$ cat src/rtl/i2c_arbitration_monitor.sv
// i2c_arbitration_monitor
// Watches a multi-master I2C bus from the point of view of one master.
// The raw SCL/SDA lines are synchronised and de-glitched, START/STOP and
// SCL rising edges are extracted, and while this master transmits, the
// value it drives is compared with the bus to flag lost arbitration.
module i2c_arbitration_monitor #(
    parameter int FILTER_DEPTH   = 3,
    parameter int CNT_WIDTH      = 8,
    parameter bit STRICT_COMPARE = 1'b0
) (
    input  logic                 clk,
    input  logic                 reset,
    input  logic                 enable,
    input  logic                 scl_in,
    input  logic                 sda_in,
    input  logic                 sda_out,
    input  logic                 master_mode,
    input  logic                 data_transfer_dir,
    input  logic                 ack_transfer_dir,
    input  logic                 clear,
    output logic                 start_detect,
    output logic                 stop_detect,
    output logic                 arbitration_lost,
    output logic                 arbitration_lost_sticky,
    output logic                 bus_error,
    output logic                 bus_busy,
    output logic [3:0]           lost_bit_index,
    output logic [CNT_WIDTH-1:0] lost_count
);

    // Filter run-length counter: must hold FILTER_DEPTH-1 (up to 7).
    localparam int                   FCW       = 4;
    localparam logic [FCW-1:0]       FILT_LAST = FCW'(FILTER_DEPTH - 1);
    localparam logic [CNT_WIDTH-1:0] CNT_MAX   = {CNT_WIDTH{1'b1}};
    localparam logic [3:0]           BIT_LAST  = 4'd8;

    typedef enum logic [1:0] {
        ST_IDLE   = 2'd0,
        ST_ACTIVE = 2'd1,
        ST_LOST   = 2'd2
    } state_t;

    logic           scl_meta_r;
    logic           scl_sync_r;
    logic           sda_meta_r;
    logic           sda_sync_r;
    logic           scl_filt_r;
    logic           sda_filt_r;
    logic [FCW-1:0] scl_cnt_r;
    logic [FCW-1:0] sda_cnt_r;
    logic           scl_prev_r;
    logic           sda_prev_r;
    state_t         state_r;
    logic [3:0]     bit_idx_r;

    logic                 scl_rise_s;
    logic                 start_s;
    logic                 stop_s;
    logic                 qualify_s;
    logic                 loss_s;
    logic                 fault_s;
    logic [3:0]           bit_next_s;
    logic [CNT_WIDTH-1:0] cnt_base_s;
    logic [CNT_WIDTH-1:0] cnt_inc_s;

    // Two-flop synchroniser for the asynchronous bus lines; idles high.
    always_ff @(posedge clk) begin
        if (reset) begin
            scl_meta_r <= 1'b1;
            scl_sync_r <= 1'b1;
            sda_meta_r <= 1'b1;
            sda_sync_r <= 1'b1;
        end else begin
            scl_meta_r <= scl_in;
            scl_sync_r <= scl_meta_r;
            sda_meta_r <= sda_in;
            sda_sync_r <= sda_meta_r;
        end
    end

    // Stability filter: a line follows its synchronised value only after
    // FILTER_DEPTH consecutive samples disagreeing with the filtered value.
    always_ff @(posedge clk) begin
        if (reset) begin
            scl_filt_r <= 1'b1;
            sda_filt_r <= 1'b1;
            scl_cnt_r  <= {FCW{1'b0}};
            sda_cnt_r  <= {FCW{1'b0}};
        end else begin
            if (scl_sync_r != scl_filt_r) begin
                if (scl_cnt_r == FILT_LAST) begin
                    scl_filt_r <= scl_sync_r;
                    scl_cnt_r  <= {FCW{1'b0}};
                end else begin
                    scl_cnt_r  <= scl_cnt_r + 4'd1;
                end
            end else begin
                scl_cnt_r <= {FCW{1'b0}};
            end
            if (sda_sync_r != sda_filt_r) begin
                if (sda_cnt_r == FILT_LAST) begin
                    sda_filt_r <= sda_sync_r;
                    sda_cnt_r  <= {FCW{1'b0}};
                end else begin
                    sda_cnt_r  <= sda_cnt_r + 4'd1;
                end
            end else begin
                sda_cnt_r <= {FCW{1'b0}};
            end
        end
    end

    // Previous filtered values for edge extraction.
    always_ff @(posedge clk) begin
        if (reset) begin
            scl_prev_r <= 1'b1;
            sda_prev_r <= 1'b1;
        end else begin
            scl_prev_r <= scl_filt_r;
            sda_prev_r <= sda_filt_r;
        end
    end

    // Bus events, compare result and next counter values.
    always_comb begin
        scl_rise_s = scl_filt_r & ~scl_prev_r;
        // SCL must be high on both samples so a simultaneous SCL/SDA
        // change (e.g. lines settling after reset) is never a condition.
        start_s    = scl_filt_r & scl_prev_r & sda_prev_r & ~sda_filt_r;
        stop_s     = scl_filt_r & scl_prev_r & ~sda_prev_r & sda_filt_r;
        qualify_s  = master_mode & (data_transfer_dir | ack_transfer_dir);
        if (STRICT_COMPARE) begin
            loss_s  = sda_out ^ sda_filt_r;
            fault_s = 1'b0;
        end else begin
            loss_s  = sda_out & ~sda_filt_r;
            fault_s = ~sda_out & sda_filt_r;
        end
        if (bit_idx_r == BIT_LAST) begin
            bit_next_s = 4'd0;
        end else begin
            bit_next_s = bit_idx_r + 4'd1;
        end
        // A loss coinciding with clear counts from zero.
        if (clear) begin
            cnt_base_s = {CNT_WIDTH{1'b0}};
        end else begin
            cnt_base_s = lost_count;
        end
        if (cnt_base_s == CNT_MAX) begin
            cnt_inc_s = cnt_base_s;
        end else begin
            cnt_inc_s = cnt_base_s + CNT_WIDTH'(1'b1);
        end
    end

    // Arbitration FSM with registered event pulses and status outputs.
    always_ff @(posedge clk) begin
        if (reset) begin
            state_r                 <= ST_IDLE;
            bit_idx_r               <= 4'd0;
            start_detect            <= 1'b0;
            stop_detect             <= 1'b0;
            arbitration_lost        <= 1'b0;
            arbitration_lost_sticky <= 1'b0;
            bus_error               <= 1'b0;
            bus_busy                <= 1'b0;
            lost_bit_index          <= 4'd0;
            lost_count              <= {CNT_WIDTH{1'b0}};
        end else begin
            start_detect     <= start_s;
            stop_detect      <= stop_s;
            arbitration_lost <= 1'b0;
            // Clear first so a same-cycle loss or error below overrides it.
            if (clear) begin
                arbitration_lost_sticky <= 1'b0;
                bus_error               <= 1'b0;
                lost_bit_index          <= 4'd0;
                lost_count              <= {CNT_WIDTH{1'b0}};
            end
            if (!enable) begin
                state_r  <= ST_IDLE;
                bus_busy <= 1'b0;
            end else begin
                case (state_r)
                    ST_IDLE: begin
                        if (start_s) begin
                            state_r   <= ST_ACTIVE;
                            bit_idx_r <= 4'd0;
                            bus_busy  <= 1'b1;
                        end else begin
                            bus_busy  <= 1'b0;
                        end
                    end
                    ST_ACTIVE: begin
                        if (stop_s) begin
                            if (bit_idx_r != 4'd0) begin
                                bus_error <= 1'b1;
                            end
                            state_r  <= ST_IDLE;
                            bus_busy <= 1'b0;
                        end else if (start_s) begin
                            if (bit_idx_r != 4'd0) begin
                                bus_error <= 1'b1;
                            end
                            bit_idx_r <= 4'd0;
                        end else if (scl_rise_s) begin
                            bit_idx_r <= bit_next_s;
                            if (qualify_s && loss_s) begin
                                state_r                 <= ST_LOST;
                                arbitration_lost        <= 1'b1;
                                arbitration_lost_sticky <= 1'b1;
                                lost_bit_index          <= bit_idx_r;
                                lost_count              <= cnt_inc_s;
                            end else if (qualify_s && fault_s) begin
                                bus_error <= 1'b1;
                            end
                        end
                    end
                    ST_LOST: begin
                        if (stop_s) begin
                            state_r  <= ST_IDLE;
                            bus_busy <= 1'b0;
                        end
                    end
                    default: begin
                        state_r  <= ST_IDLE;
                        bus_busy <= 1'b0;
                    end
                endcase
            end
        end
    end

endmodule

$ cat config.mk
export PLATFORM = asap7
export DESIGN_NAME = i2c_arbitration_monitor
export DESIGN_NICKNAME = d
export VERILOG_FILES = /design/src/rtl/i2c_arbitration_monitor.sv
export SDC_FILE = /design/constraint.sdc
export NUM_CORES = 1
export LEC_CHECK = 0
export BUFFER_PORTS_ARGS = -buffer_cell BUFx4_ASAP7_75t_R
export CAP_MARGIN = 20
export CORE_MARGIN = 1.5
export CORE_UTILIZATION = 52
export CORNER = TC
export DETAILED_ROUTE_END_ITERATION = 8
export GPL_TIMING_DRIVEN = 0
export PLACE_DENSITY = 0.74
export REMOVE_ABC_BUFFERS = 1
export SYNTH_ARGS = -nofsm -noshare
export SYNTH_HDL_FRONTEND = slang
export SYNTH_SLANG_ARGS = --single-unit
export TNS_END_PERCENT = 20
$ cat constraint.sdc
# times in ps, capacitances in fF
create_clock -name clk -period 300 [get_ports clk]
set_input_delay 30 -clock clk [delete_from_list [all_inputs] [get_ports clk]]
set_output_delay 30 -clock clk [all_outputs]
set_load 1 [all_outputs]
==> results.toml, run 1 <==
[final_layout]
fill_cells = 284
fin_cells = 303
final_layout_size_suffix_gt1_frac = 0.335
diodes = 0
syn_to_final_growth_pct = 18.9
final_cell_mix = "DFFHQNx1, INVx1, BUFx4, AND2x2, NAND2x1"
nNetsFinal = 260
mostFrequentLayoutCell = "DFFHQNx1"

[run_status]
outcome = "complete, no violations"

[yosys]
synth_compound_area_frac = 0.132
synth_comb_area_leader = "simple AND/OR/NAND/NOR gates"
synth_fa_ha_area_frac = 0
synth-simple-area-share = 0.313
synth.top_cell.area_share = 0.421
async_flop_share = 0
yosysTopAreaCell = "DFFHQNx1"
synth_area_leaders = "DFFHQNx1, INVx1, AND2x2"
synthXorXnorAreaFrac = 0.0468
yosysWarnings = 1
synth_ff_type = "DFFHQNx1"
netlist_area_um2 = 27.7
syn_inst = 219
ys_seq_area_frac = 0.421
yosysUniqueCellTypes = 33
synth-seq-cells = 40
syn_avg_cell_area_um2 = 0.127

[placement]
gp_congestion = 0.516
post-place-ws_ps = 22.4
dp_cells = 291
dpl.hpwl_um = 341
io_buffers = 27

[timing]
relSlewSlack = 0.563
finalCritPeriodShare = 0.947
finalSetupTns_ps = 0
fin_crit_ps = 284
setup_viol = 0
fin_skew_ps = 4.83
worstMarginPinSlew_ps = 140
slew_viol_final = 0
final_hold_viol_count = 0
grt_setup_unrepaired = "false"
holdWs_ps = 6.43
worst_slack_ps = 15.9
fmax_mhz = 3520

[routing]
drt_first_pass_iters = 2
vias = 1850
drt_iter0_drc = 47
detail-route-antenna-nets = 0
wl_per_cell_um = 1.46
vias_per_cell = 6.11
drc = 0
wirelength_um = 443

[setup_path]
arrival_ps = 341
r2r-end = "lost_count[6]"
required_ps = 357
rrSetupSlack_ps = 16
crit_type = "register to register"
start_kind = "register"
crit_fanout = 10
reg2reg_depth = 5
cp_slowest_cell = "DFFHQNx1"
path_cells = "INVx3 > OR5x2 > OR2x2 > OR5x1 > AND3x2"
cp-startpoint = "state_r[1]"
endpoint_kind = "register"
cpPeakStageDelay_ps = 83
reg2reg_from = "state_r[1]"

[power_and_ir_drop]
leakage_nw = 32.5
ir_worst_vdd_uv = 2400
power_density_mw_per_mm2 = 9490

[floorplanning]
coreArea_um2 = 50.8
die_y_um = 10.3
io_pins = 28
rows = 26
die_w_um = 10.3
initial_core_util = 0.546
die-area_um2 = 106

[cts]
cts_buffers = 5
clk_pin_slew_ps = 41
cts_htree_levels = 2
postCtsSetupRepairBufs = 0
clock_path_buffers = 2
clock-root-buffer = "BUFx2"
tritoncts = "built"
clock_latency_ps = 56
clock_sinks = 40

[global_routing]
grt_overflow = 0
grt_pass1_vias = 1742
grt_first_pass_wirelength_um = 765
grt_max_degree = 18
grtUsageTotal = 0.0543

[min_path]
hp-class = "input pin to register"
holdCritStartpoint = "reset"
hold_depth = 3
hold_end = "lost_count[3]"

[flow_run]
drv_cap = 0
state kept, by name (all words and copies together), names as in the netlist, 2 cells and up:
name / cells
lost_count: 8
bit_idx_r: 4
lost_bit_index: 4
scl_cnt_r: 4
sda_cnt_r: 4
state_r: 2
logic make-up (layout without fill, tap and decap cells):
kind of cell,after synthesis,in the layout
XOR/XNOR,8,8
buffers and inverters,47,79
AO/OA/AOI/OAI,33,33
flip-flops,40,40
AND/OR/NAND/NOR,91,91
cells in the mapped netlist, types with 3 or more instances:
library cell	instances
OR5x1	3
AND4x2	4
AO32x1	6
INVx1	39
AND3x1	11
AO21x1	9
OR2x2	8
XNOR2x2	3
XOR2x2	4
DFFHQNx1	40
NOR2x1	10
BUFx2	3
OAI21x1	6
OR4x1	9
AND2x2	13
NAND2x1	12
OR3x1	10
OA21x2	6
critical path, delay by kind of cell (launching register included):
kind	cells	cell delay [ps]
buffers and inverters	1	17
and+or+nand+nor	4	183
DFF	1	83
worst max path at each step:
stage | end | slack (ps)
floorplan | lost_count[5] | 36
global placement | lost_count[5] | 21
detailed placement | lost_count[5] | 22
CTS | lost_count[6] | 18
global route | lost_count[6] | 12
finish | lost_count[6] | 16
where the power goes:
| part | leakage (nW) | switching [mW] | internal [mW] | total (mW) |
|---|---|---|---|---|
| combinational | 21.9 | 0.00649 | 0.00599 | 0.0125 |
| sequential | 8.73 | 0.000783 | 0.157 | 0.158 |
| clock | 1.90 | 0.0576 | 0.0851 | 0.143 |
| total | 32.5 | 0.0648 | 0.248 | 0.313 |
stage by stage:
stage          power (mW)   util  cell area [um^2]
6_report            0.313  0.649              33.0
5_1_grt             0.320  0.649              33.0
4_1_cts             0.315  0.649              33.0
3_5_place_dp        0.177  0.617              31.3
3_3_place_gp        0.177  0.617              31.3
2_1_floorplan       0.171      -              27.1
timing repair:
item | CTS | global route
endpoints found under the hold margin | 5 | 0
gates resized for setup | 0 | 0
hold buffers | 4 | 0
final cells by class:
cell class	count	area (um^2)	area share
clock buffers	7	1.24	0.0376
clock inverters	1	0.102	0.00310
inverters	40	1.78	0.0540
multi-input cells	132	13.6	0.413
flip-flops and latches	40	11.7	0.354
well taps	52	1.52	0.0460
repair buffers	31	3.05	0.0924
routing by layer:
metal | vias up | track usage | wire length [um]
M1 | 798 | - | -
M2 | 952 | 0.117 | 188
M3 | 84 | 0.0974 | 193
M4 | 16 | 0.0309 | 49
M5 | 0 | 0.0212 | 11
M6 | 0 | 0 | 0
M7 | - | 0 | 0
Power figures use the tool's default switching activity.
==> run 2: changes to the inputs <==
Settings changed: CORE_ASPECT_RATIO set to 1.25.
==> run 2 against run 1 <==
Net effect:
- global-route usage grew 0.11 points
- first-iteration DRC count shrank 64%
- utilization shrank 0.27 points
- register-to-register slack is essentially flat
- power shrank 9.9%
- sequential power is essentially flat
- critical path type unchanged
- highest routed layer unchanged
==> results.toml, run 2 (synthesized netlist as in run 1, its figures left out) <==
[run_status]
outcome = "complete, no violations"

[min_path]
hp-class = "input pin to register"

[global_routing]
grtUsageTotal = 0.0554
grt_overflow = 0
grt_first_pass_wirelength_um = 772
grt_pass1_vias = 1791
grt_max_degree = 18

[timing]
fin_crit_ps = 284
holdWs_ps = 9.09
slew_viol_final = 0
worstMarginPinSlew_ps = 141
fmax_mhz = 3520
worst_slack_ps = 15.6
grt_setup_unrepaired = "false"
relSlewSlack = 0.560
final_hold_viol_count = 0
setup_viol = 0
finalCritPeriodShare = 0.948
finalSetupTns_ps = 0
fin_skew_ps = 5.40

[cts]
clock_latency_ps = 55
cts_hold_buffers = 4
cts_htree_levels = 2
post_cts_resized = 0
clock_sinks = 40
cts_buffers = 5
tritoncts = "built"
postCtsSetupRepairBufs = 0
clock-root-buffer = "BUFx2"
clock_path_buffers = 2
clk_pin_slew_ps = 39

[placement]
dp_cells = 297
gp_congestion = 0.497
dpl.hpwl_um = 337
post-place-ws_ps = 22.2
place_area_um2 = 31.5
io_buffers = 27

[setup_path]
crit_fanout = 10
arrival_ps = 338
start_kind = "register"
crit_type = "register to register"
endpoint_kind = "register"
required_ps = 353

[routing]
drt_first_pass_iters = 2
wirelength_um = 447
detail-route-antenna-nets = 0
drc = 0
drt_iter0_drc = 17
vias_per_cell = 6.07
vias = 1875
wl_per_cell_um = 1.45

[final_layout]
mostFrequentLayoutCell = "DFFHQNx1"
final_util = 0.646
nNetsFinal = 260
diodes = 0
final_cell_mix = "DFFHQNx1, INVx1, BUFx4, AND2x2, NAND2x1"
fill_cells = 284
largest_register_ffs = 8
final_layout_size_suffix_gt1_frac = 0.335
fin_cells = 309
regMostFlops = "lost_count"
syn_to_final_growth_pct = 18.3
design_area_um2 = 32.8

[floorplanning]
initial_core_util = 0.546
die-area_um2 = 106
die_w_um = 9.53
io_pins = 28
coreArea_um2 = 50.7
die_y_um = 11.2
rows = 29

[power_and_ir_drop]
power_density_mw_per_mm2 = 8600
ir_worst_vdd_uv = 3090
total_power_mw = 0.282
leakage_nw = 31.9

[flow_run]
drv_cap = 0
run 2: cell count changes in the layout (fill, tap and decap cells not counted), sizes merged:
cell / previous run / this run
BUF: 38 / 39
INV: 41 / 40
run 2: worst max-delay path, stage by stage, from the launching register on:
cell      delay (ps)
DFFHQNx1          82
INVx3             17
OR5x2             68
OR2x2             44
OR5x1             50
AND3x2            20
run 2: path summary, 6_finish.rpt:
| check | start | endpoint | slack [ps] | depth (start not counted) |
|---|---|---|---|---|
| hold / removal | reset | lost_count[3] | 9 | 3 |
| hold reg to reg | scl_meta_r | scl_sync_r | 40 | 1 |
| setup reg to reg | state_r[1] | lost_count[6] | 16 | 5 |
| setup / recovery | state_r[1] | lost_count[6] | 16 | 5 |
run 2: layout make-up:
class                   count  area [um^2]  share of cell area
inverters                  40         1.78              0.0542
repair buffers             31         3.05              0.0929
flip-flops and latches     40         11.7               0.356
multi-input cells         132         13.6               0.415
well taps                  58         1.69              0.0516
clock buffers               8        0.991              0.0302
run 2: layer usage:
layer	vias up	GRT usage	wire, um	part of all wire
M5	0	0.0170	11	0.025
M6	0	0	0	0
M7	-	0	0	0
M3	80	0.110	222	0.50
M1	798	-	-	-
M4	18	0.0276	37	0.083
M2	979	0.115	176	0.39
run 2: power breakdown:
group          switching, mW  leakage [nW]  internal, mW  total, mW
clock network         0.0524          1.26        0.0592      0.112
registers           0.000765          8.73         0.157      0.158
logic                0.00652          21.9       0.00599     0.0125
total                 0.0597          31.9         0.222      0.282
